==> src/rtl/alarm_pkg.sv <==
`default_nettype none
// ============================================================================
// Module      : alarm_pkg
// Description : Shared state encoding and constants for the alarm arming
//               sequencer.
// Revision    : 1.0 - initial release
// ============================================================================
package alarm_pkg;

    // Main alarm state encoding, also presented on the state output pins.
    typedef enum logic [2:0] {
        ST_DISARMED    = 3'd0,
        ST_EXIT_DELAY  = 3'd1,
        ST_ARMED       = 3'd2,
        ST_ENTRY_DELAY = 3'd3,
        ST_ALARM       = 3'd4
    } alarm_state_e;

    // Width of one keypad digit.
    localparam int unsigned DIGIT_W = 4;

endpackage : alarm_pkg
`default_nettype wire

==> src/rtl/alarm_arm_controller_pin_checker.sv <==
`default_nettype none
// ============================================================================
// Module      : alarm_arm_controller_pin_checker
// Description : Collects keypad digits, compares a complete entry against the
//               fixed PIN, counts consecutive bad entries and times the
//               keypad lockout.
// Revision    : 1.0 - initial release
// ============================================================================
module alarm_arm_controller_pin_checker
    import alarm_pkg::*;
#(
    parameter int unsigned                 PIN_LEN   = 4,
    parameter logic [DIGIT_W*PIN_LEN-1:0]  PIN       = 16'h1234,
    parameter int unsigned                 MAX_TRIES = 3,
    parameter int unsigned                 LOCK_CYC  = 64,
    parameter int unsigned                 CNT_W     = 8
) (
    input  logic                clk,
    input  logic                rst_n,
    input  logic                i_key_valid,
    input  logic [DIGIT_W-1:0]  i_key_digit,
    input  logic                i_key_clear,
    output logic                o_pin_ok,
    output logic                o_pin_bad,
    output logic                o_locked,
    output logic [1:0]          o_tries
);

    localparam int unsigned C_BUF_W = DIGIT_W * PIN_LEN;
    localparam int unsigned C_CNT_W = $clog2(PIN_LEN + 1);

    logic [C_BUF_W-1:0]  r_buf;
    logic [C_CNT_W-1:0]  r_cnt;
    logic                r_ok;
    logic                r_bad;
    logic                r_locked;
    logic [CNT_W-1:0]    r_lock_cnt;
    logic [1:0]          r_tries;
    logic [C_BUF_W-1:0]  w_shifted;
    logic                w_last_digit;

    // Entry as it would look with the current key appended (first digit ends
    // up in the most significant nibble).
    assign w_shifted    = {r_buf[C_BUF_W-DIGIT_W-1:0], i_key_digit};
    assign w_last_digit = (r_cnt == C_CNT_W'(PIN_LEN - 1));

    // Digit buffer and compare; the verdict pulse follows the final digit and
    // the buffer empties on the same edge. Keys are ignored while locked.
    always_ff @(posedge clk or negedge rst_n) begin
        if (!rst_n) begin
            r_buf <= '0;
            r_cnt <= '0;
            r_ok  <= 1'b0;
            r_bad <= 1'b0;
        end else begin
            r_ok  <= 1'b0;
            r_bad <= 1'b0;
            if (!r_locked) begin
                if (i_key_clear) begin
                    r_buf <= '0;
                    r_cnt <= '0;
                end else if (i_key_valid) begin
                    if (w_last_digit) begin
                        r_buf <= '0;
                        r_cnt <= '0;
                        r_ok  <= (w_shifted == PIN);
                        r_bad <= (w_shifted != PIN);
                    end else begin
                        r_buf <= w_shifted;
                        r_cnt <= r_cnt + 1'b1;
                    end
                end
            end
        end
    end

    // Bad-entry counter and lockout timer; the final allowed miss resets the
    // count and holds the keypad off for LOCK_CYC cycles.
    always_ff @(posedge clk or negedge rst_n) begin
        if (!rst_n) begin
            r_tries    <= 2'd0;
            r_locked   <= 1'b0;
            r_lock_cnt <= '0;
        end else begin
            if (r_locked) begin
                if (r_lock_cnt == '0) begin
                    r_locked <= 1'b0;
                end else begin
                    r_lock_cnt <= r_lock_cnt - 1'b1;
                end
            end
            if (r_ok) begin
                r_tries <= 2'd0;
            end else if (r_bad) begin
                if (r_tries == 2'(MAX_TRIES - 1)) begin
                    r_tries    <= 2'd0;
                    r_locked   <= 1'b1;
                    r_lock_cnt <= CNT_W'(LOCK_CYC - 1);
                end else begin
                    r_tries <= r_tries + 2'd1;
                end
            end
        end
    end

    assign o_pin_ok  = r_ok;
    assign o_pin_bad = r_bad;
    assign o_locked  = r_locked;
    assign o_tries   = r_tries;

endmodule : alarm_arm_controller_pin_checker
`default_nettype wire

==> src/rtl/alarm_arm_controller.sv <==
`default_nettype none
// ============================================================================
// Module      : alarm_arm_controller
// Description : Keypad-driven arming sequencer. Holds the main alarm state
//               machine and the phase timer for exit delay, entry delay and
//               siren phases; PIN handling lives in the pin checker.
// Revision    : 1.0 - initial release
// ============================================================================
module alarm_arm_controller
    import alarm_pkg::*;
#(
    parameter int unsigned                 PIN_LEN   = 4,
    parameter logic [DIGIT_W*PIN_LEN-1:0]  PIN       = 16'h1234,
    parameter int unsigned                 EXIT_DLY  = 16,
    parameter int unsigned                 ENTRY_DLY = 8,
    parameter int unsigned                 SIREN_CYC = 32,
    parameter int unsigned                 MAX_TRIES = 3,
    parameter int unsigned                 LOCK_CYC  = 64,
    parameter int unsigned                 CNT_W     = 8
) (
    input  logic                clk,
    input  logic                rst_n,
    input  logic                i_key_valid,
    input  logic [DIGIT_W-1:0]  i_key_digit,
    input  logic                i_key_clear,
    input  logic                i_sensor,
    output logic [2:0]          o_state,
    output logic                o_armed,
    output logic                o_siren,
    output logic                o_warn,
    output logic                o_pin_ok,
    output logic                o_pin_bad,
    output logic                o_locked,
    output logic [1:0]          o_tries
);

    alarm_state_e       r_state;
    alarm_state_e       w_state_next;
    logic [CNT_W-1:0]   r_timer;
    logic [CNT_W-1:0]   w_timer_next;
    logic               w_pin_ok;
    logic               w_tmr_zero;

    alarm_arm_controller_pin_checker #(
        .PIN_LEN   (PIN_LEN),
        .PIN       (PIN),
        .MAX_TRIES (MAX_TRIES),
        .LOCK_CYC  (LOCK_CYC),
        .CNT_W     (CNT_W)
    ) u_pin_checker (
        .clk         (clk),
        .rst_n       (rst_n),
        .i_key_valid (i_key_valid),
        .i_key_digit (i_key_digit),
        .i_key_clear (i_key_clear),
        .o_pin_ok    (w_pin_ok),
        .o_pin_bad   (o_pin_bad),
        .o_locked    (o_locked),
        .o_tries     (o_tries)
    );

    assign w_tmr_zero = (r_timer == '0);

    // State and phase-timer registers.
    always_ff @(posedge clk or negedge rst_n) begin
        if (!rst_n) begin
            r_state <= ST_DISARMED;
            r_timer <= '0;
        end else begin
            r_state <= w_state_next;
            r_timer <= w_timer_next;
        end
    end

    // Next-state decode (a correct PIN beats sensor and timer expiry) and
    // timer reload on entry to a timed phase so it lasts exactly N cycles.
    always_comb begin
        w_state_next = r_state;
        w_timer_next = w_tmr_zero ? '0 : (r_timer - 1'b1);
        case (r_state)
            ST_DISARMED: begin
                if (w_pin_ok) w_state_next = ST_EXIT_DELAY;
            end
            ST_EXIT_DELAY: begin
                if (w_pin_ok)        w_state_next = ST_DISARMED;
                else if (w_tmr_zero) w_state_next = ST_ARMED;
            end
            ST_ARMED: begin
                if (w_pin_ok)      w_state_next = ST_DISARMED;
                else if (i_sensor) w_state_next = ST_ENTRY_DELAY;
            end
            ST_ENTRY_DELAY: begin
                if (w_pin_ok)        w_state_next = ST_DISARMED;
                else if (w_tmr_zero) w_state_next = ST_ALARM;
            end
            ST_ALARM: begin
                if (w_pin_ok)        w_state_next = ST_DISARMED;
                else if (w_tmr_zero) w_state_next = ST_ARMED;
            end
            default: begin
                w_state_next = ST_DISARMED;
            end
        endcase
        if (w_state_next != r_state) begin
            case (w_state_next)
                ST_EXIT_DELAY:  w_timer_next = CNT_W'(EXIT_DLY - 1);
                ST_ENTRY_DELAY: w_timer_next = CNT_W'(ENTRY_DLY - 1);
                ST_ALARM:       w_timer_next = CNT_W'(SIREN_CYC - 1);
                default:        w_timer_next = '0;
            endcase
        end
    end

    assign o_state  = r_state;
    assign o_armed  = (r_state == ST_ARMED) || (r_state == ST_ENTRY_DELAY) ||
                      (r_state == ST_ALARM);
    assign o_siren  = (r_state == ST_ALARM);
    assign o_warn   = (r_state == ST_EXIT_DELAY) || (r_state == ST_ENTRY_DELAY);
    assign o_pin_ok = w_pin_ok;

endmodule : alarm_arm_controller
`default_nettype wire
==> config.mk <==
export PLATFORM = asap7
export DESIGN_NAME = alarm_arm_controller
export DESIGN_NICKNAME = d
export VERILOG_FILES = /design/src/rtl/alarm_pkg.sv /design/src/rtl/alarm_arm_controller_pin_checker.sv /design/src/rtl/alarm_arm_controller.sv
export SDC_FILE = /design/constraint.sdc
export NUM_CORES = 1
export LEC_CHECK = 0
export ABC_AREA = 1
export BUFFER_PORTS_ARGS = -buffer_cell BUFx2_ASAP7_75t_R
export CAP_MARGIN = 5
export CORE_MARGIN = 2
export CORE_UTILIZATION = 45
export CORNER = BC
export CTS_CLUSTER_SIZE = 25
export DETAILED_ROUTE_END_ITERATION = 12
export HOLD_SLACK_MARGIN = 12.0
export PLACE_DENSITY = 0.63
export SYNTH_ARGS = -nofsm -noshare
export SYNTH_HDL_FRONTEND = slang
export SYNTH_SLANG_ARGS = --single-unit
==> constraint.sdc <==
# times in ps, capacitances in fF
create_clock -name clk -period 460 [get_ports clk]
set_clock_uncertainty 10 [all_clocks]
set_input_delay 69 -clock clk [delete_from_list [all_inputs] [get_ports clk]]
set_output_delay 69 -clock clk [all_outputs]
set_load 5 [all_outputs]
==> run metrics, run 1 <==
clk slew on worst S/H paths=30 ps; Via density=6.10; Place WS=209 ps; reg2reg start=o_state[2]; Nets=311; clock sink count=39; CTS root buf=BUFx2; Layout area overhead=13.5%; Critical Path AT=200 ps; Worst setup EP type=output port; status=finished clean; Setup crit start=o_state[1]; WL per Instance=1.53 microns; kind of critical path=reg -> out; total grt overflow=0; max-slew violation count=0; Die X=12.7 microns; Rows=31; Reg area=14.8 sq um; flop2flop setup slack=204 ps; I/O Pins=20; drt initial violations=86; CP max FO=8; Worst EP required=381 ps; Max Root-Sink Buffers=2; fraction of registers with async set/reset=1.00; DRC Markers=0; Final period util=0.606; Synth top area share=0.429; critical path launch point type=flip-flop; TNS Setup=0 ps; most frequent cell after synthesis=DFFASRHQNx1; Pleak=18.4 nW; worst setup path end=o_armed; max_slew headroom=0.597; Synth top cells by count=DFFASRHQNx1, INVx1, NAND2x1; Synthesis Warnings=1; Placer Congestion=0.548; Synth Area per Inst=0.140 sq um; fillcell total=422; layout cell share with drive strength beyond 1=0.201; cell taking the most area after synthesis=DFFASRHQNx1; gr usage total=0.0429; CTS tree=built; final setup fails=0; cell area after synthesis=34.5 sq um; via count of the first global-routing pass=2,037; Clock Latency Late Sink=40 ps; RSZ-0062 raised after global routing=false; setup repair bufs after CTS=0; R2R cell count=8; Antenna Nets Post-Route=0; first-pass GRT wire length=945 microns; total die area=163 sq um; Most used DFF post-synth=DFFASRHQNx1; register area share after synthesis=0.429; PwrDens=15,900 nW/um^2; Initial Util=0.473; WL final=558 microns; post_cts resized=0; area taken by multi-input logic gates=16.4 sq um; max frequency=3.59 GHz; CORE AREA=72.8 sq um; post-DP HPWL=439 microns; synthesized flop and latch total=39; total CTS buffers=5; Port-buffer cells=19; largest net degree at the start of global routing=40; HP Class=in -> reg; Period minus WS final=279 ps; Fin. Hold Viols=0; M2 Wirelength=232 microns; cts hold-fix bufs=0; Slew @ Worst Pin=129 ps; post-synth cell types=28; H-tree Lvls=2; ANT cells=0; synth top area cells=DFFASRHQNx1, NAND2x1, OAI21x1; first-pass iteration count of the detailed router=2; vias=2,228; routed wl M4=48 microns; VDD IR max=0.00296 V; Die H=12.7 microns; max-cap violations=0; setup ws final=181 ps; Cells after Synth=246; routed wl M3=267 microns; RR Endpoint=r_timer[5]
placed cells by master, fill, tap and decap left out, types with 7 or more instances in the layout:
cell type | netlist | routed
DFFASRHQNx1 | 39 | 39
TIEHIx1 | 1 | 39
INVx1 | 36 | 36
NAND2x1 | 25 | 25
BUFx2 | 4 | 24
NOR2x1 | 20 | 20
OAI21x1 | 18 | 18
AO21x1 | 13 | 13
AO32x1 | 12 | 12
AND3x1 | 11 | 11
AOI21x1 | 10 | 10
NAND3x1 | 8 | 8
AND4x1 | 7 | 7
NAND2x2 | 7 | 7
how the worst min path moves through the flow:
stage | to | from | slack, ps | depth (start not counted)
floorplan | u_pin_checker.r_cnt[1] | u_pin_checker.r_cnt[1] | 30 | 1
global placement | u_pin_checker.r_cnt[1] | u_pin_checker.r_cnt[1] | 31 | 1
detailed placement | u_pin_checker.r_cnt[1] | u_pin_checker.r_cnt[1] | 31 | 1
CTS | u_pin_checker.r_buf[3] | i_key_digit[3] | 29 | 2
global route | u_pin_checker.r_buf[3] | i_key_digit[3] | 28 | 2
finish | u_pin_checker.r_buf[3] | i_key_digit[3] | 30 | 2
report_power, final:
part           switching (W)  internal (W)  leakage (nW)
Clock              0.0000452     0.0000326         0.576
Sequential         0.0000421      0.000128          4.05
Combinational       0.000239      0.000133          13.8
Total               0.000326      0.000294          18.4
layer usage:
layer,GRT usage,up-vias,share of wire
M2,0.0982,1245,0.42
M6,0,0,0
M5,0.00990,0,0.018
M3,0.0845,89,0.48
M7,0,-,0
M4,0.0164,11,0.086
M1,-,883,-
worst max-delay path: stages (launching register included):
cell and delay (ps):
DFFASRHQNx1 79, NAND2x2 23, NOR2x1 16, AO21x1 21, BUFx2 20
area by class of cell:
cell class | instances | area share
clock buffers | 6 | 0.0153
clock inverters | 2 | 0.00448
inverters | 44 | 0.0571
well taps | 62 | 0.0463
flip-flops and latches | 39 | 0.378
multi-input cells | 154 | 0.420
tie cells | 39 | 0.0436
repair buffers | 19 | 0.0354
flip-flops by register name, indices dropped and copies added (netlist names):
signal                    flops
u_pin_checker.r_buf          12
r_timer                       8
u_pin_checker.r_lock_cnt      8
o_state                       3
u_pin_checker.r_cnt           3
u_pin_checker.o_tries         2
u_pin_checker.o_locked        1
u_pin_checker.o_pin_bad       1
u_pin_checker.o_pin_ok        1
metrics by stage:
stage / instances / utilization / total power [W] / cell area, sq um / hold WS, ps
floorplan: 284 / - / 0.000514 / 36.1 / 29.6
global placement: 357 / 0.527 / 0.000547 / 38.3 / 31.2
detailed placement: 357 / 0.527 / 0.000549 / 38.3 / 31.0
CTS: 365 / 0.537 / 0.000626 / 39.1 / 29.0
global route: 365 / 0.537 / 0.000647 / 39.1 / 27.6
finish: 365 / 0.537 / 0.000620 / 39.1 / 30.4
cells by family (layout without fill, tap and decap cells):
logic type,after synthesis,after routing,synth area share
other,1,39,0.00127
AND/OR/NAND/NOR,91,91,0.274
AO/OA/AOI/OAI,62,62,0.198
adder cells (fa/ha/maj),1,1,0.00381
flip-flops,39,39,0.429
buffers and inverters,52,71,0.0935
(Power assumes the default switching activity.)
==> run 2, diff against run 1 <==
Settings changed: PLACE_DENSITY 0.63 to 0.65.
Clock period 460 ps to 240 ps, I/O delays scaled along.
==> run 2 against run 1 <==
- power is 96% higher
- first-iteration DRC count down 28%
- via count up 2.8%
- setup slack lost 170 ps
- register-to-register slack worse by 190 ps
- cell area rose by 4.1%
- global-route usage barely moved
- critical endpoint is now r_timer[5]
- highest routed layer unchanged
==> run metrics, run 2 (synthesis gave the netlist of run 1 again) <==
status=finished clean; clk slew on worst S/H paths=30 ps; M2 Wirelength=222 microns; via count of the first global-routing pass=2,164; Max Root-Sink Buffers=2; Rows=31; max-slew violation count=0; I/O Pins=20; CTS tree=built; HP Class=in -> async; VDD IR max=0.00732 V; Fin. Hold Viols=0; first-pass GRT wire length=946 microns; CP max FO=8; clock sink count=39; Clock Latency Late Sink=41 ps; Nets=331; critical path launch point type=flip-flop; setup ws final=12.1 ps; gr usage total=0.0425; Critical Path AT=247 ps; most frequent cells in the layout=DFFASRHQNx1, TIEHIx1, INVx1; largest register by flop count=u_pin_checker.r_buf; Port-buffer cells=19; fillcell total=425; CORE AREA=72.8 sq um; TNS Setup=0 ps; layout cell share with drive strength beyond 1=0.251; ANT cells=0; H-tree Lvls=2; post-DP HPWL=436 microns; PwrDens=29,900 nW/um^2; Worst setup EP type=flip-flop; Die X=12.7 microns; Slew @ Worst Pin=131 ps; Via density=5.95; DRC Markers=0; total die area=163 sq um; Placer Congestion=0.535; final setup fails=0; WL final=559 microns; CTS root buf=BUFx2; total CTS buffers=5; Die H=12.7 microns; Worst EP required=259 ps; kind of critical path=reg -> reg; Top Registers=u_pin_checker.r_buf: 12 flops, r_timer: 8 flops, u_pin_checker.r_lock_cnt: 8 flops; Period minus WS final=228 ps; max-cap violations=0; reg2reg start=r_timer[5]; area taken by multi-input logic gates=16.4 sq um; routed wl M4=41 microns; first-pass iteration count of the detailed router=4; post_cts resized=0; WL per Instance=1.45 microns; drt initial violations=62; Place WS=14.7 ps; Initial Util=0.473; routed wl M3=284 microns; Pleak=19.9 nW; Layout area overhead=18.1%; max frequency=4.39 GHz; max_slew headroom=0.592; Reg area=14.8 sq um; Final period util=0.950; Largest register FFs=12; RSZ-0062 raised after global routing=false; RR Endpoint=r_timer[5]; vias=2,291; largest net degree at the start of global routing=40; Antenna Nets Post-Route=0; total grt overflow=0; R2R cell count=8; flop2flop setup slack=12 ps
## run 2: final cells by class
| type | instances | area share |
|---|---|---|
| clock buffer | 6 | 0.0147 |
| clock inverter | 2 | 0.00430 |
| inverter | 44 | 0.0548 |
| multi-input combinational | 154 | 0.403 |
| sequential | 39 | 0.363 |
| tap | 62 | 0.0444 |
| tie | 39 | 0.0419 |
| timing repair buffer | 39 | 0.0731 |
## run 2: layer usage
| metal | GRT usage | share of wire | vias to the layer above |
|---|---|---|---|
| M1 | - | - | 923 |
| M2 | 0.0922 | 0.40 | 1278 |
| M3 | 0.0878 | 0.51 | 74 |
| M4 | 0.0169 | 0.073 | 16 |
| M5 | 0.00940 | 0.020 | 0 |
| M6 | 0 | 0 | 0 |
| M7 | 0 | 0 | - |
## run 2: worst max path at each step
stage	slack, ps	endpoint	cells after the start	start
floorplan	17	r_timer[5]	8	r_timer[0]
global placement	17	r_timer[5]	8	r_timer[5]
detailed placement	15	r_timer[5]	8	r_timer[5]
CTS	12	r_timer[5]	8	r_timer[5]
global route	3	r_timer[5]	8	r_timer[5]
finish	12	r_timer[5]	8	r_timer[5]
## run 2: timing repair
item,in CTS,in global routing
setup buffers,0,0
hold buffers,11,0
endpoints found under the hold margin,46,0
## run 2: worst max-delay path, stage by stage, from the launching register on
cell and delay, ps:
DFFASRHQNx1 59, NAND2x2 17, NOR2x2 18, NAND2x2 22, INVx1 11, NOR2x1 10, AOI21x1 10, AOI21x1 31
AND3x2 27
## run 2: stage by stage
stage | hold WS, ps | total power (W) | util | instance area (sq um) | std cells
floorplan | 9.10 | 0.000985 | - | 36.1 | 284
global placement | 31.3 | 0.00107 | 0.537 | 39.1 | 366
detailed placement | 31.2 | 0.00107 | 0.537 | 39.1 | 366
CTS | 16.4 | 0.00123 | 0.559 | 40.7 | 385
global route | 15.8 | 0.00127 | 0.559 | 40.7 | 385
finish | 11.1 | 0.00122 | 0.559 | 40.7 | 385
## run 2: power by group
group / internal (W) / switching [W]
Combinational: 0.000279 / 0.000497
Sequential: 0.000246 / 0.0000455
Clock: 0.0000621 / 0.0000874
==> run 3, diff against run 2 <==
Settings changed: BUFFER_PORTS_ARGS -buffer_cell BUFx2_ASAP7_75t_R to unset, DONT_BUFFER_PORTS set to 1, PLACE_DENSITY 0.65 to 0.62, SETUP_SLACK_MARGIN set to 20.0.
==> run 3 against run 2 <==
- worst hold slack better by 3.5 ps
- non-clock buffer count is 13 higher
- global-route usage is 0.25 points higher
- critical path type unchanged
- critical endpoint unchanged
- largest cell class unchanged
- highest routed layer unchanged
==> run metrics, run 3 (synthesis gave the netlist of run 1 again) <==
WL final=597 microns; clock share of power=0.139; gr usage total=0.0450; Max stage delay cell, worst path=DFFASRHQNx1; final setup fails=0; RSZ-0062 raised after global routing=true; Clock Latency Late Sink=39 ps; total CTS buffers=5; VDD IR max=0.00774 V; Worst EP required=257 ps; Top Registers=u_pin_checker.r_buf: 12 flops, r_timer: 8 flops, u_pin_checker.r_lock_cnt: 8 flops; max-slew violation count=0; vias=2,381; WL per Instance=1.50 microns; Max Root-Sink Buffers=2; fillcell total=419; Int Power=0.000734 W; power share of the sequential group=0.207; Rows=31; max_slew headroom=0.600; CTS tree=built; Die X=12.7 microns; HP Class=in -> reg; Worst setup EP type=flip-flop; Pleak=22.6 nW; Sw Share=0.473; Largest register FFs=12; Die H=12.7 microns; drt initial violations=72; PwrDens=32,600 nW/um^2; Critical Path AT=234 ps; largest net degree at the start of global routing=40; layout cell share with drive strength beyond 1=0.295; first-pass GRT wire length=1000 microns; Placer Congestion=0.557; Final period util=0.905; status=finished clean; Via density=5.98; H-tree Lvls=2; Port-buffer cells=0; clock sink count=39; Buf/Inv on CP=1; TNS Setup=0 ps; post-route cell area=42.7 sq um; CP delay by family, top=simple AND/OR/NAND/NOR gates; Antenna Nets Post-Route=0; crit-path max cell delay=52 ps; kind of critical path=reg -> reg; largest register by flop count=u_pin_checker.r_buf; max-cap violations=0; Comb pwr share=0.654; ANT cells=0; via count of the first global-routing pass=2,220; Initial Util=0.473; Fin. Hold Viols=0; critical path launch point type=flip-flop; Nets=344; critical-path cell list=INVx3 -> NOR2x2 -> NAND2x2 -> AOI21x1 -> OAI21x1 -> NAND3x1 -> NAND2x2 -> AND3x2; DRC Markers=0; post-layout util=0.587; Period minus WS final=217 ps; crit-path most repeated cell=NAND2x2; Layout area overhead=24.0%; post-DP HPWL=422 microns; PnR Total Power=0.00139 W; CP max FO=6; CORE AREA=72.8 sq um; total grt overflow=0; first-pass iteration count of the detailed router=4; Reg area=14.8 sq um; total die area=163 sq um; area taken by multi-input logic gates=16.5 sq um; Psw=0.000659 W; Placed Area=38.0 sq um; CTS root buf=BUFx2; max frequency=4.60 GHz; clk slew on worst S/H paths=25 ps; I/O Pins=20; Slew @ Worst Pin=128 ps; hold_ws=14.6 ps; most frequent cells in the layout=DFFASRHQNx1, TIEHIx1, INVx1
## run 3: cell count changes in the layout (fill, tap and decap cells not counted), sizes merged
| cell | change |
|---|---|
| BUF | +15 |
| INV | -2 |
## run 3: metal layers
layer  wire, microns  global-route usage
M6                 0                   0
M5                10             0.00940
M4                51              0.0176
M7                 0                   0
M2               230              0.0962
M3               305              0.0947
## run 3: power groups by stage
stage          combinational (W)  sequential, W  clock (W)
3_3_place_gp            0.000745       0.000304          0
3_5_place_dp            0.000747       0.000305          0
6_report                0.000912       0.000288   0.000194
5_1_grt                 0.000953       0.000291   0.000204
4_1_cts                 0.000862       0.000288   0.000196
2_1_floorplan           0.000686       0.000298          0
## run 3: per-stage QoR
step,setup WS (ps),std cells
2_1_floorplan,20.3,284
3_3_place_gp,5.87,350
3_5_place_dp,5.46,350
4_1_cts,19.1,386
5_1_grt,15.8,398
6_report,22.8,398
## run 3: tightest hold or removal path, cell delays in order
cell,delay (ps)
NOR2x1,5
AND3x1,11
AND4x1,14
AND4x1,11
## run 3: final timing paths
| path | from | to | slack [ps] | cells after the start |
|---|---|---|---|---|
| min in group asynchronous | rst_n | u_pin_checker.r_buf[7] | 17 | 2 |
| min | i_key_digit[1] | u_pin_checker.o_pin_ok | 15 | 4 |
| min reg2reg | u_pin_checker.r_cnt[1] | u_pin_checker.r_cnt[1] | 31 | 1 |
| max | u_pin_checker.o_pin_ok | r_timer[5] | 23 | 8 |
| max reg2reg | u_pin_checker.o_pin_ok | r_timer[5] | 23 | 8 |
| max in group asynchronous | rst_n | o_state[0] | 174 | 2 |
## run 3: timing repair
action	4_1_cts	5_1_grt
hold buffers	18	0
endpoints found under the hold margin	55	0
setup buffers	10	12
endpoints found under the setup margin	9	9
pin swaps	5	3
gates resized for setup	5	3
## run 3: area by class of cell
class                           instances  area share
Clock buffer                            8      0.0249
Inverter                               44      0.0529
Multi-Input combinational cell        154       0.387
Sequential cell                        39       0.346
Tap cell                               62      0.0423
Tie cell                               39      0.0399
Timing Repair Buffer                   52       0.107
